$ cat src/rtl/pc_fetch_ctrl_pkg.sv
// Shared CPU fetch definitions: fetch FSM state encoding, PC step and target alignment.
package pc_fetch_ctrl_pkg;

  typedef enum logic [1:0] {
    ST_LOAD = 2'd0,
    ST_RUN  = 2'd1,
    ST_HALT = 2'd2
  } fetch_state_e;

  localparam logic [31:0] PC_INCR = 32'd4;

  // Redirect targets are byte addresses; fetch is always word aligned.
  function automatic logic [31:0] align_word(input logic [31:0] addr);
    return {addr[31:2], 2'b00};
  endfunction

endpackage

$ cat src/rtl/pc_next_mux.sv
// Combinational next-PC selection: branch over jump (older instruction wins), redirect over stall.
module pc_next_mux
  import pc_fetch_ctrl_pkg::*;
(
  input  logic [31:0] pc,
  input  logic        branch,
  input  logic [31:0] branch_target,
  input  logic        jump,
  input  logic [31:0] jump_target,
  input  logic        stall,
  output logic [31:0] next_pc,
  output logic        redirect
);

  always_comb begin
    next_pc  = pc + PC_INCR;
    redirect = 1'b0;
    if (branch) begin
      next_pc  = align_word(branch_target);
      redirect = 1'b1;
    end else if (jump) begin
      next_pc  = align_word(jump_target);
      redirect = 1'b1;
    end else if (stall) begin
      next_pc = pc;
    end
  end

endmodule

$ cat src/rtl/pc_fetch_ctrl.sv
// Fetch controller: streams a program into instruction memory, then runs the PC until halted.
module pc_fetch_ctrl
  import pc_fetch_ctrl_pkg::*;
#(
  parameter logic [31:0] RESET_PC   = 32'h0000_0000,
  parameter int          IMEM_WORDS = 64
) (
  input  logic                          clk,
  input  logic                          rst,
  input  logic                          load_valid,
  input  logic [31:0]                   load_data,
  input  logic                          load_last,
  output logic                          load_ready,
  output logic                          imem_we,
  output logic [$clog2(IMEM_WORDS)-1:0] imem_waddr,
  output logic [31:0]                   imem_wdata,
  input  logic                          branch,
  input  logic                          jump,
  input  logic [31:0]                   branch_target,
  input  logic [31:0]                   jump_target,
  input  logic                          stall,
  input  logic                          halt_req,
  output logic [31:0]                   pc,
  output logic                          fetch_en,
  output logic                          flush
);

  localparam int              AW        = $clog2(IMEM_WORDS);
  localparam logic [AW-1:0]   LAST_ADDR = AW'(IMEM_WORDS - 1);

  fetch_state_e  state;
  logic [AW-1:0] word_cnt;
  logic [31:0]   next_pc;
  logic          redirect;

  pc_next_mux u_pc_next_mux (
    .pc            (pc),
    .branch        (branch),
    .branch_target (branch_target),
    .jump          (jump),
    .jump_target   (jump_target),
    .stall         (stall),
    .next_pc       (next_pc),
    .redirect      (redirect)
  );

  assign load_ready = (state == ST_LOAD);
  assign imem_we    = load_valid && (state == ST_LOAD);
  assign imem_waddr = word_cnt;
  assign imem_wdata = load_data;
  assign fetch_en   = (state == ST_RUN);

  always_ff @(posedge clk or posedge rst) begin
    if (rst) begin
      state    <= ST_LOAD;
      pc       <= RESET_PC;
      word_cnt <= '0;
      flush    <= 1'b0;
    end else begin
      flush <= 1'b0;
      case (state)
        ST_LOAD: begin
          if (load_valid) begin
            // Filling the last slot ends the load even without load_last, so no write ever wraps.
            if (load_last || (word_cnt == LAST_ADDR)) begin
              state    <= ST_RUN;
              word_cnt <= '0;
              pc       <= RESET_PC;
            end else begin
              word_cnt <= word_cnt + AW'(1);
            end
          end
        end
        ST_RUN: begin
          pc    <= next_pc;
          flush <= redirect;
          if (halt_req) state <= ST_HALT;
        end
        ST_HALT: state <= ST_HALT;
        default: state <= ST_LOAD;
      endcase
    end
  end

endmodule

$ cat config.mk
export PLATFORM = asap7
export DESIGN_NAME = pc_fetch_ctrl
export DESIGN_NICKNAME = d
export VERILOG_FILES = /design/src/rtl/pc_fetch_ctrl_pkg.sv /design/src/rtl/pc_next_mux.sv /design/src/rtl/pc_fetch_ctrl.sv
export SDC_FILE = /design/constraint.sdc
export NUM_CORES = 1
export LEC_CHECK = 0
export BUFFER_PORTS_ARGS = -buffer_cell BUFx2_ASAP7_75t_R
export CORE_MARGIN = 2
export CORE_UTILIZATION = 52
export CORNER = BC
export CTS_CLUSTER_SIZE = 30
export DETAILED_ROUTE_END_ITERATION = 12
export PLACE_DENSITY = 0.89
export RECOVER_POWER = 100
export SETUP_SLACK_MARGIN = 50.0
export SLEW_MARGIN = 20
export SYNTH_ARGS = -nofsm -noshare
export SYNTH_HDL_FRONTEND = slang
export SYNTH_SLANG_ARGS = --single-unit
$ cat constraint.sdc
# times in ps, capacitances in fF
create_clock -name clk -period 450 [get_ports clk]
set_input_delay 0 -clock clk [delete_from_list [all_inputs] [get_ports clk]]
set_output_delay 0 -clock clk [all_outputs]
set_load 0.5 [all_outputs]
==> results_dict.tcl, run 1 <==
set metrics [dict create \
    die_y_microns 13.3 \
    critPathRequiredTime_ps 479 \
    yosys_register_bits 39 \
    clk_root_buffer_cell "BUFx2_ASAP7_75t_R" \
    setup_total_negative_slack_ps 0 \
    timing_worst_setup_path_type "flop to flop" \
    netlist_instances 365 \
    drcViolationCount 0 \
    mostFrequentLayoutCell "BUFx2_ASAP7_75t_R" \
    m3RoutedLength_microns 606 \
    yosysUniqueCellTypes 34 \
    final_clock_period_utilization_by_the_worst_path 0.617 \
    hpwl_reported_at_the_end_of_detailed_placement_microns 900 \
    syn_area_sq_um 44.5 \
    register_to_register_setup_slack_ps 172 \
    timing_max_transition_violations_final 0 \
    timing.critical_path.to_type "flop" \
    routedLengthm2_microns 416 \
    synth_warnings 1 \
    worstPathMaxFanout 27 \
    synth.area.top_cells "DFFASRHQNx1_ASAP7_75t_R, AO21x1_ASAP7_75t_R, BUFx2_ASAP7_75t_R" \
    die_w_microns 13.3 \
    gp_weighted_congestion 0.570 \
    route.top_layer_used "M6" \
    clockBufferDepth 2 \
    switchingPower_w 0.000285 \
    proportion_of_netlist_area_held_by_the_largest_area_contributor 0.332 \
    post_drt_wl_per_cell_microns 2.05 \
    startpoint_kind_of_the_worst_setup_timing_path "flop" \
    core_area_sq_um 81.8 \
    p_per_area_nw_per_um2 12500 \
    switching_share 0.381 \
    clk-insertion-delay-late_ps 40 \
    timing.rr.end "pc[23]" \
    area_growth_syn_to_layout_pct 34.4 \
    worst_vdd_rail_ir_drop_mv 2.84 \
    power_report.internal_total_w 0.000464 \
    first_pass_grt_wire_length_microns 1960 \
    core.rowCount 33 \
    tritoncts.num_buffers 5 \
    viasPerCell 6.73 \
    post-cts-setup-buffers 0 \
    largest_net_degree_at_the_start_of_global_routing 40 \
    clockPowerShare 0.116 \
    top_level_i_o_count 178 \
    grt_setup_unrepaired "false" \
    overflow_after_grt 0 \
    min-delay-path-class "input pin to output port" \
    seq_area_frac_synth 0.332 \
    all_layer_global_routing_usage 0.0847 \
    num_antenna_cells 0 \
    numPortBuffers 107 \
    status "complete, no violations" \
    cts-htree-levels 2 \
    p_seq_frac 0.344 \
    timing_worst_slew_pin_value_ps 144 \
    fraction_of_final_layout_cells_sized_beyond_drive_strength_1 0.504 \
    m4WireLength_microns 165 \
    final_antenna_net_count 0 \
    crit_path_from "state[1]" \
    avgSynthCellArea_sq_um 0.122 \
    vias_in_the_first_global_route 3873 \
    layout.cells.most_common_list "BUFx2_ASAP7_75t_R, INVx1_ASAP7_75t_R, AO21x1_ASAP7_75t_R, DFFASRHQNx1_ASAP7_75t_R, TIEHIx1_ASAP7_75t_R" \
    setup-violations-final 0 \
    fin_worst_hold_slack_ps 0.0103 \
    num-fill-cells 450 \
    reg2regPathDepth 7 \
    p_leak_nw 30.6 \
    power.combinational.fraction 0.541 \
    clk_skew_ps 4.08 \
    maxSlewHeadroom 0.548 \
    cts_tree "built" \
    drtIter0Drc 108 \
    cts.clk_slew.worst_paths_ps 26 \
    max_freq_mhz 3600 \
    starting_density_of_the_core 0.544 \
    worst_r2r_startpoint "state[1]" \
    period_minus_slack_ps 278 \
    num-nets-final 666 \
    clock_sinks 39 \
    maxCapViolCount 0 \
    post-synth-top-area-cell "DFFASRHQNx1_ASAP7_75t_R" \
    worst-endpoint-arrival_ps 307 \
    timing_hold_violations_final 0 \
    floorplan.die_area_sq_um 176 \
    dr_pass1_iterations 4 \
    worstSetupEndpoint "pc[23]" \
    postRouteWirelength_microns 1290 \
    via_count 4235 \
]
[layout make-up]
cell class                 count  area [sq um]  area share
tap                           66          1.92      0.0322
clock buffer                   7         0.773      0.0129
multi-input combinational    221          23.4       0.391
clock inverter                 1        0.0729     0.00122
inverter                      50          2.19      0.0366
sequential                    39          14.8       0.247
tie                           41          1.79      0.0300
timing repair buffer         204          14.9       0.249
[per-layer routing]
layer	track usage	up-vias
M3	0.168	330
M1	-	1587
M4	0.0354	128
M6	0.00344	0
M5	0.0406	16
M2	0.169	2174
M7	0	-
[power groups by stage]
stage / clock [W] / sequential (W) / combinational [W]
after detailed placement: 0 / 0.000260 / 0.000352
after global routing: 0.0000914 / 0.000262 / 0.000424
final: 0.0000867 / 0.000257 / 0.000405
after global placement: 0 / 0.000258 / 0.000348
after CTS: 0.0000872 / 0.000256 / 0.000401
after floorplan: 0 / 0.000251 / 0.000263
[Yosys cell counts]
cell / count
XOR2x2_ASAP7_75t_R: 1
AO21x1_ASAP7_75t_R: 50
OR2x2_ASAP7_75t_R: 15
AND3x1_ASAP7_75t_R: 11
OA21x2_ASAP7_75t_R: 17
AND4x1_ASAP7_75t_R: 1
OR4x1_ASAP7_75t_R: 8
BUFx2_ASAP7_75t_R: 50
OA211x2_ASAP7_75t_R: 11
AOI221x1_ASAP7_75t_R: 1
NOR3x1_ASAP7_75t_R: 1
AOI22x1_ASAP7_75t_R: 1
NOR2x1_ASAP7_75t_R: 4
OA22x2_ASAP7_75t_R: 3
TIEHIx1_ASAP7_75t_R: 1
TIELOx1_ASAP7_75t_R: 1
AND2x2_ASAP7_75t_R: 7
BUFx6f_ASAP7_75t_R: 2
BUFx4_ASAP7_75t_R: 1
XNOR2x2_ASAP7_75t_R: 14
AOI21x1_ASAP7_75t_R: 4
OAI22x1_ASAP7_75t_R: 2
AO32x1_ASAP7_75t_R: 11
NAND2x1_ASAP7_75t_R: 8
INVx1_ASAP7_75t_R: 50
OR3x2_ASAP7_75t_R: 3
AO22x1_ASAP7_75t_R: 10
OR3x1_ASAP7_75t_R: 16
DFFASRHQNx1_ASAP7_75t_R: 39
OR5x1_ASAP7_75t_R: 3
AO211x2_ASAP7_75t_R: 1
OAI21x1_ASAP7_75t_R: 15
AO221x1_ASAP7_75t_R: 2
OR5x2_ASAP7_75t_R: 1
[critical path, stage by stage, from the launching register on]
cell,delay (ps)
DFFASRHQNx1_ASAP7_75t_R,57
AND2x2_ASAP7_75t_R,27
NAND2x1_ASAP7_75t_R,25
AO32x1_ASAP7_75t_R,77
NAND2x1_ASAP7_75t_R,18
OA211x2_ASAP7_75t_R,36
AOI21x1_ASAP7_75t_R,9
BUFx2_ASAP7_75t_R,14
[state kept, by name (all words and copies together) (netlist names)]
name / count
flush: 1
imem_waddr: 6
state: 2
pc: 30
[how the worst min path moves through the flow]
stage                  startpoint              to  slack, ps  cells past startpoint
global placement    load_data[10]  imem_wdata[10]       0.01                      0
global route        load_data[23]  imem_wdata[23]       0.01                      0
CTS                 load_data[10]  imem_wdata[10]       0.01                      0
detailed placement  load_data[10]  imem_wdata[10]       0.01                      0
floorplan                halt_req        state[0]         -5                      1
finish              load_data[10]  imem_wdata[10]       0.01                      0
[repair_timing]
action,CTS,global route
gates resized for setup,0,0
endpoints found under the hold margin,33,25
hold buffers,87,7
[cells by family after synthesis]
logic type	share of synthesized area
AND/OR/NAND/NOR	0.162
flip-flops	0.332
AO/OA/AOI/OAI	0.310
buffers and inverters	0.140
other	0.00197
XOR/XNOR	0.0540
[through the flow]
step           total power [W]  instance area (sq um)  setup WS [ps]  utilization  instances
2_1_floorplan         0.000514                   46.2            204            -        404
3_5_place_dp          0.000612                   52.0            190        0.636        525
4_1_cts               0.000745                   59.2            174        0.724        620
3_3_place_gp          0.000606                   52.0            192        0.636        525
5_1_grt               0.000777                   59.8            165        0.731        629
6_report              0.000749                   59.8            172        0.731        629
(Power assumes the default switching activity.)
==> inputs of run 2 (changes only) <==
--- a/config.mk
+++ b/config.mk
@@ -7,11 +7,11 @@
 export LEC_CHECK = 0
 export BUFFER_PORTS_ARGS = -buffer_cell BUFx2_ASAP7_75t_R
 export CORE_MARGIN = 2
-export CORE_UTILIZATION = 52
+export CORE_UTILIZATION = 43
 export CORNER = BC
 export CTS_CLUSTER_SIZE = 30
 export DETAILED_ROUTE_END_ITERATION = 12
-export PLACE_DENSITY = 0.89
+export PLACE_DENSITY = 0.79
 export RECOVER_POWER = 100
 export SETUP_SLACK_MARGIN = 50.0
 export SLEW_MARGIN = 20
==> constraint.sdc (replaced) <==
# times in ps, capacitances in fF
create_clock -name clk -period 249 [get_ports clk]
set_input_delay 0 -clock clk [delete_from_list [all_inputs] [get_ports clk]]
set_output_delay 0 -clock clk [all_outputs]
set_load 0.5 [all_outputs]
==> run 2 against run 1 <==
Against the previous run: clock skew increased by 1.2 ps; combinational power increased by 89%; register-to-register slack worse by 160 ps; largest cell class unchanged.
==> results_dict.tcl, run 2 (same netlist as run 1, synthesis figures left out) <==
set metrics [dict create \
    status "complete, no violations" \
    worstPathMaxFanout 4 \
    timing_max_transition_violations_final 0 \
    critPathRequiredTime_ps 287 \
    final_clock_period_utilization_by_the_worst_path 0.951 \
    post-route-util 0.627 \
    clk-insertion-delay-late_ps 42 \
    setup_total_negative_slack_ps 0 \
    cpLargestDelayFamily "compound AO/OA/AOI/OAI gates" \
    clk_root_buffer_cell "BUFx2_ASAP7_75t_R" \
    largest_net_degree_at_the_start_of_global_routing 40 \
    slowest_delay_ps 46 \
    num_antenna_cells 0 \
    timing_hold_violations_final 0 \
    grt_setup_unrepaired "true" \
    numPortBuffers 107 \
    die_w_microns 14.2 \
    fin_worst_hold_slack_ps 0.0104 \
    final_antenna_net_count 0 \
    pre_cts_slack_ps 1.39 \
    maxCapViolCount 0 \
    vias_in_the_first_global_route 4053 \
    maxSlewHeadroom 0.598 \
    clockBufferDepth 2 \
    layout.cells.most_common_list "BUFx2_ASAP7_75t_R, AO21x1_ASAP7_75t_R, INVx1_ASAP7_75t_R, DFFASRHQNx1_ASAP7_75t_R, TIEHIx1_ASAP7_75t_R" \
    worstHoldStart "load_data[28]" \
    post-layout-total-power_w 0.00134 \
    gp_weighted_congestion 0.571 \
    core_area_sq_um 101 \
    worst_vdd_rail_ir_drop_mv 7.96 \
    floorplan.die_area_sq_um 201 \
    hpwl_reported_at_the_end_of_detailed_placement_microns 981 \
    crit_path_top_delay_cell "DFFASRHQNx1_ASAP7_75t_R" \
    cts.clk_slew.worst_paths_ps 28 \
    period_minus_slack_ps 237 \
    drcViolationCount 0 \
    min-delay-path-class "input pin to output port" \
    startpoint_kind_of_the_worst_setup_timing_path "flop" \
    clk_skew_ps 5.25 \
    post_drt_wl_per_cell_microns 2.01 \
    core.rowCount 37 \
    via_count 4374 \
    clock_sinks 39 \
    cts-htree-levels 2 \
    dr_pass1_iterations 2 \
    top_register "pc" \
    largest_reg_flops 30 \
    tritoncts.num_buffers 5 \
    drtIter0Drc 118 \
    mostFrequentLayoutCell "BUFx2_ASAP7_75t_R" \
    top_level_i_o_count 178 \
    num-nets-final 705 \
    all_layer_global_routing_usage 0.0786 \
    crit_path_from "pc[2]" \
    die_y_microns 14.2 \
    starting_density_of_the_core 0.441 \
    setup-violations-final 0 \
    crit_path_cell_trace "OR5x2 > BUFx2 > BUFx2 > OR3x2 > AO21x1 > OA211x2 > AO21x1 > AO22x1" \
    p_leak_nw 34.2 \
    overflow_after_grt 0 \
    buf_inv_on_cp 2 \
    fraction_of_final_layout_cells_sized_beyond_drive_strength_1 0.543 \
    viasPerCell 6.47 \
    first_pass_grt_wire_length_microns 2040 \
    max_freq_mhz 4220 \
    timing_worst_slew_pin_value_ps 129 \
    worst-endpoint-arrival_ps 275 \
    num-fill-cells 528 \
    worst_r2r_startpoint "pc[2]" \
    cts_tree "built" \
    timing_worst_setup_path_type "flop to flop" \
    area_growth_syn_to_layout_pct 42.0 \
    p_per_area_nw_per_um2 21200 \
    final_critical_path_setup_slack_ps 12.2 \
    postRouteWirelength_microns 1360 \
    timing.critical_path.to_type "flop" \
]
[run 2: changes by cell type in the layout (fill, tap and decap cells not counted), sizes merged]
cell  previous run  this run
OR2             15        16
OR5              4         5
BUF            211       246
INV             51        53
[run 2: repair_timing]
action / 4_1_cts / 5_1_grt
gates resized for setup: 8 / 5
setup endpoints to repair: 27 / 27
pin swaps: 30 / 15
endpoints found under the hold margin: 72 / 4
cloned: 2 / 0
setup buffers: 17 / 8
hold buffers: 93 / 4
[run 2: final timing paths]
check                           cells after the start             end  slack, ps
min in group asynchronous                           5          pc[25]         18
worst max register to register                      8           pc[8]         12
worst min register to register                      1          pc[24]         48
max in group asynchronous                           5          pc[28]        202
worst max-delay path                                8           pc[8]         12
worst min-delay path                                0  imem_wdata[28]       0.01
[run 2: layer usage]
| layer | GRT usage | vias to the layer above | routed length [microns] |
|---|---|---|---|
| M1 | - | 1670 | - |
| M6 | 0.00246 | 0 | 2 |
| M3 | 0.155 | 341 | 627 |
| M2 | 0.160 | 2237 | 427 |
| M4 | 0.0389 | 110 | 207 |
| M5 | 0.0290 | 16 | 92 |
| M7 | 0 | - | 0 |
[run 2: final cells by class]
type / instances / area, sq um / area share
Multi-Input combinational cell: 223 / 23.7 / 0.376
Clock buffer: 5 / 0.365 / 0.00577
Tap cell: 74 / 2.16 / 0.0341
Timing Repair Buffer: 241 / 17.9 / 0.284
Inverter: 50 / 2.20 / 0.0348
Sequential cell: 39 / 14.8 / 0.234
Tie cell: 41 / 1.79 / 0.0284
Clock inverter: 3 / 0.233 / 0.00369
[run 2: worst reg2reg max path: stages, from the launching register on]
cell and delay, ps:
DFFASRHQNx1_ASAP7_75t_R 46, OR5x2_ASAP7_75t_R 46, BUFx2_ASAP7_75t_R 19, BUFx2_ASAP7_75t_R 16, OR3x2_ASAP7_75t_R 29, AO21x1_ASAP7_75t_R 18, OA211x2_ASAP7_75t_R 26, AO21x1_ASAP7_75t_R 16
AO22x1_ASAP7_75t_R 19
[run 2: power breakdown]
part	internal [W]	total, W	switching [W]	leakage (nW)
Clock	0.0000347	0.000124	0.0000890	0.381
Combinational	0.000432	0.000764	0.000332	29.6
Sequential	0.000343	0.000450	0.000107	4.18
Total	0.000810	0.00134	0.000528	34.2
[run 2: stage by stage]
stage | instances | instance area [sq um]
after detailed placement | 544 | 53.2
after global placement | 544 | 53.2
after floorplan | 404 | 46.2
after global routing | 676 | 63.2
final | 676 | 63.2
after CTS | 664 | 62.5
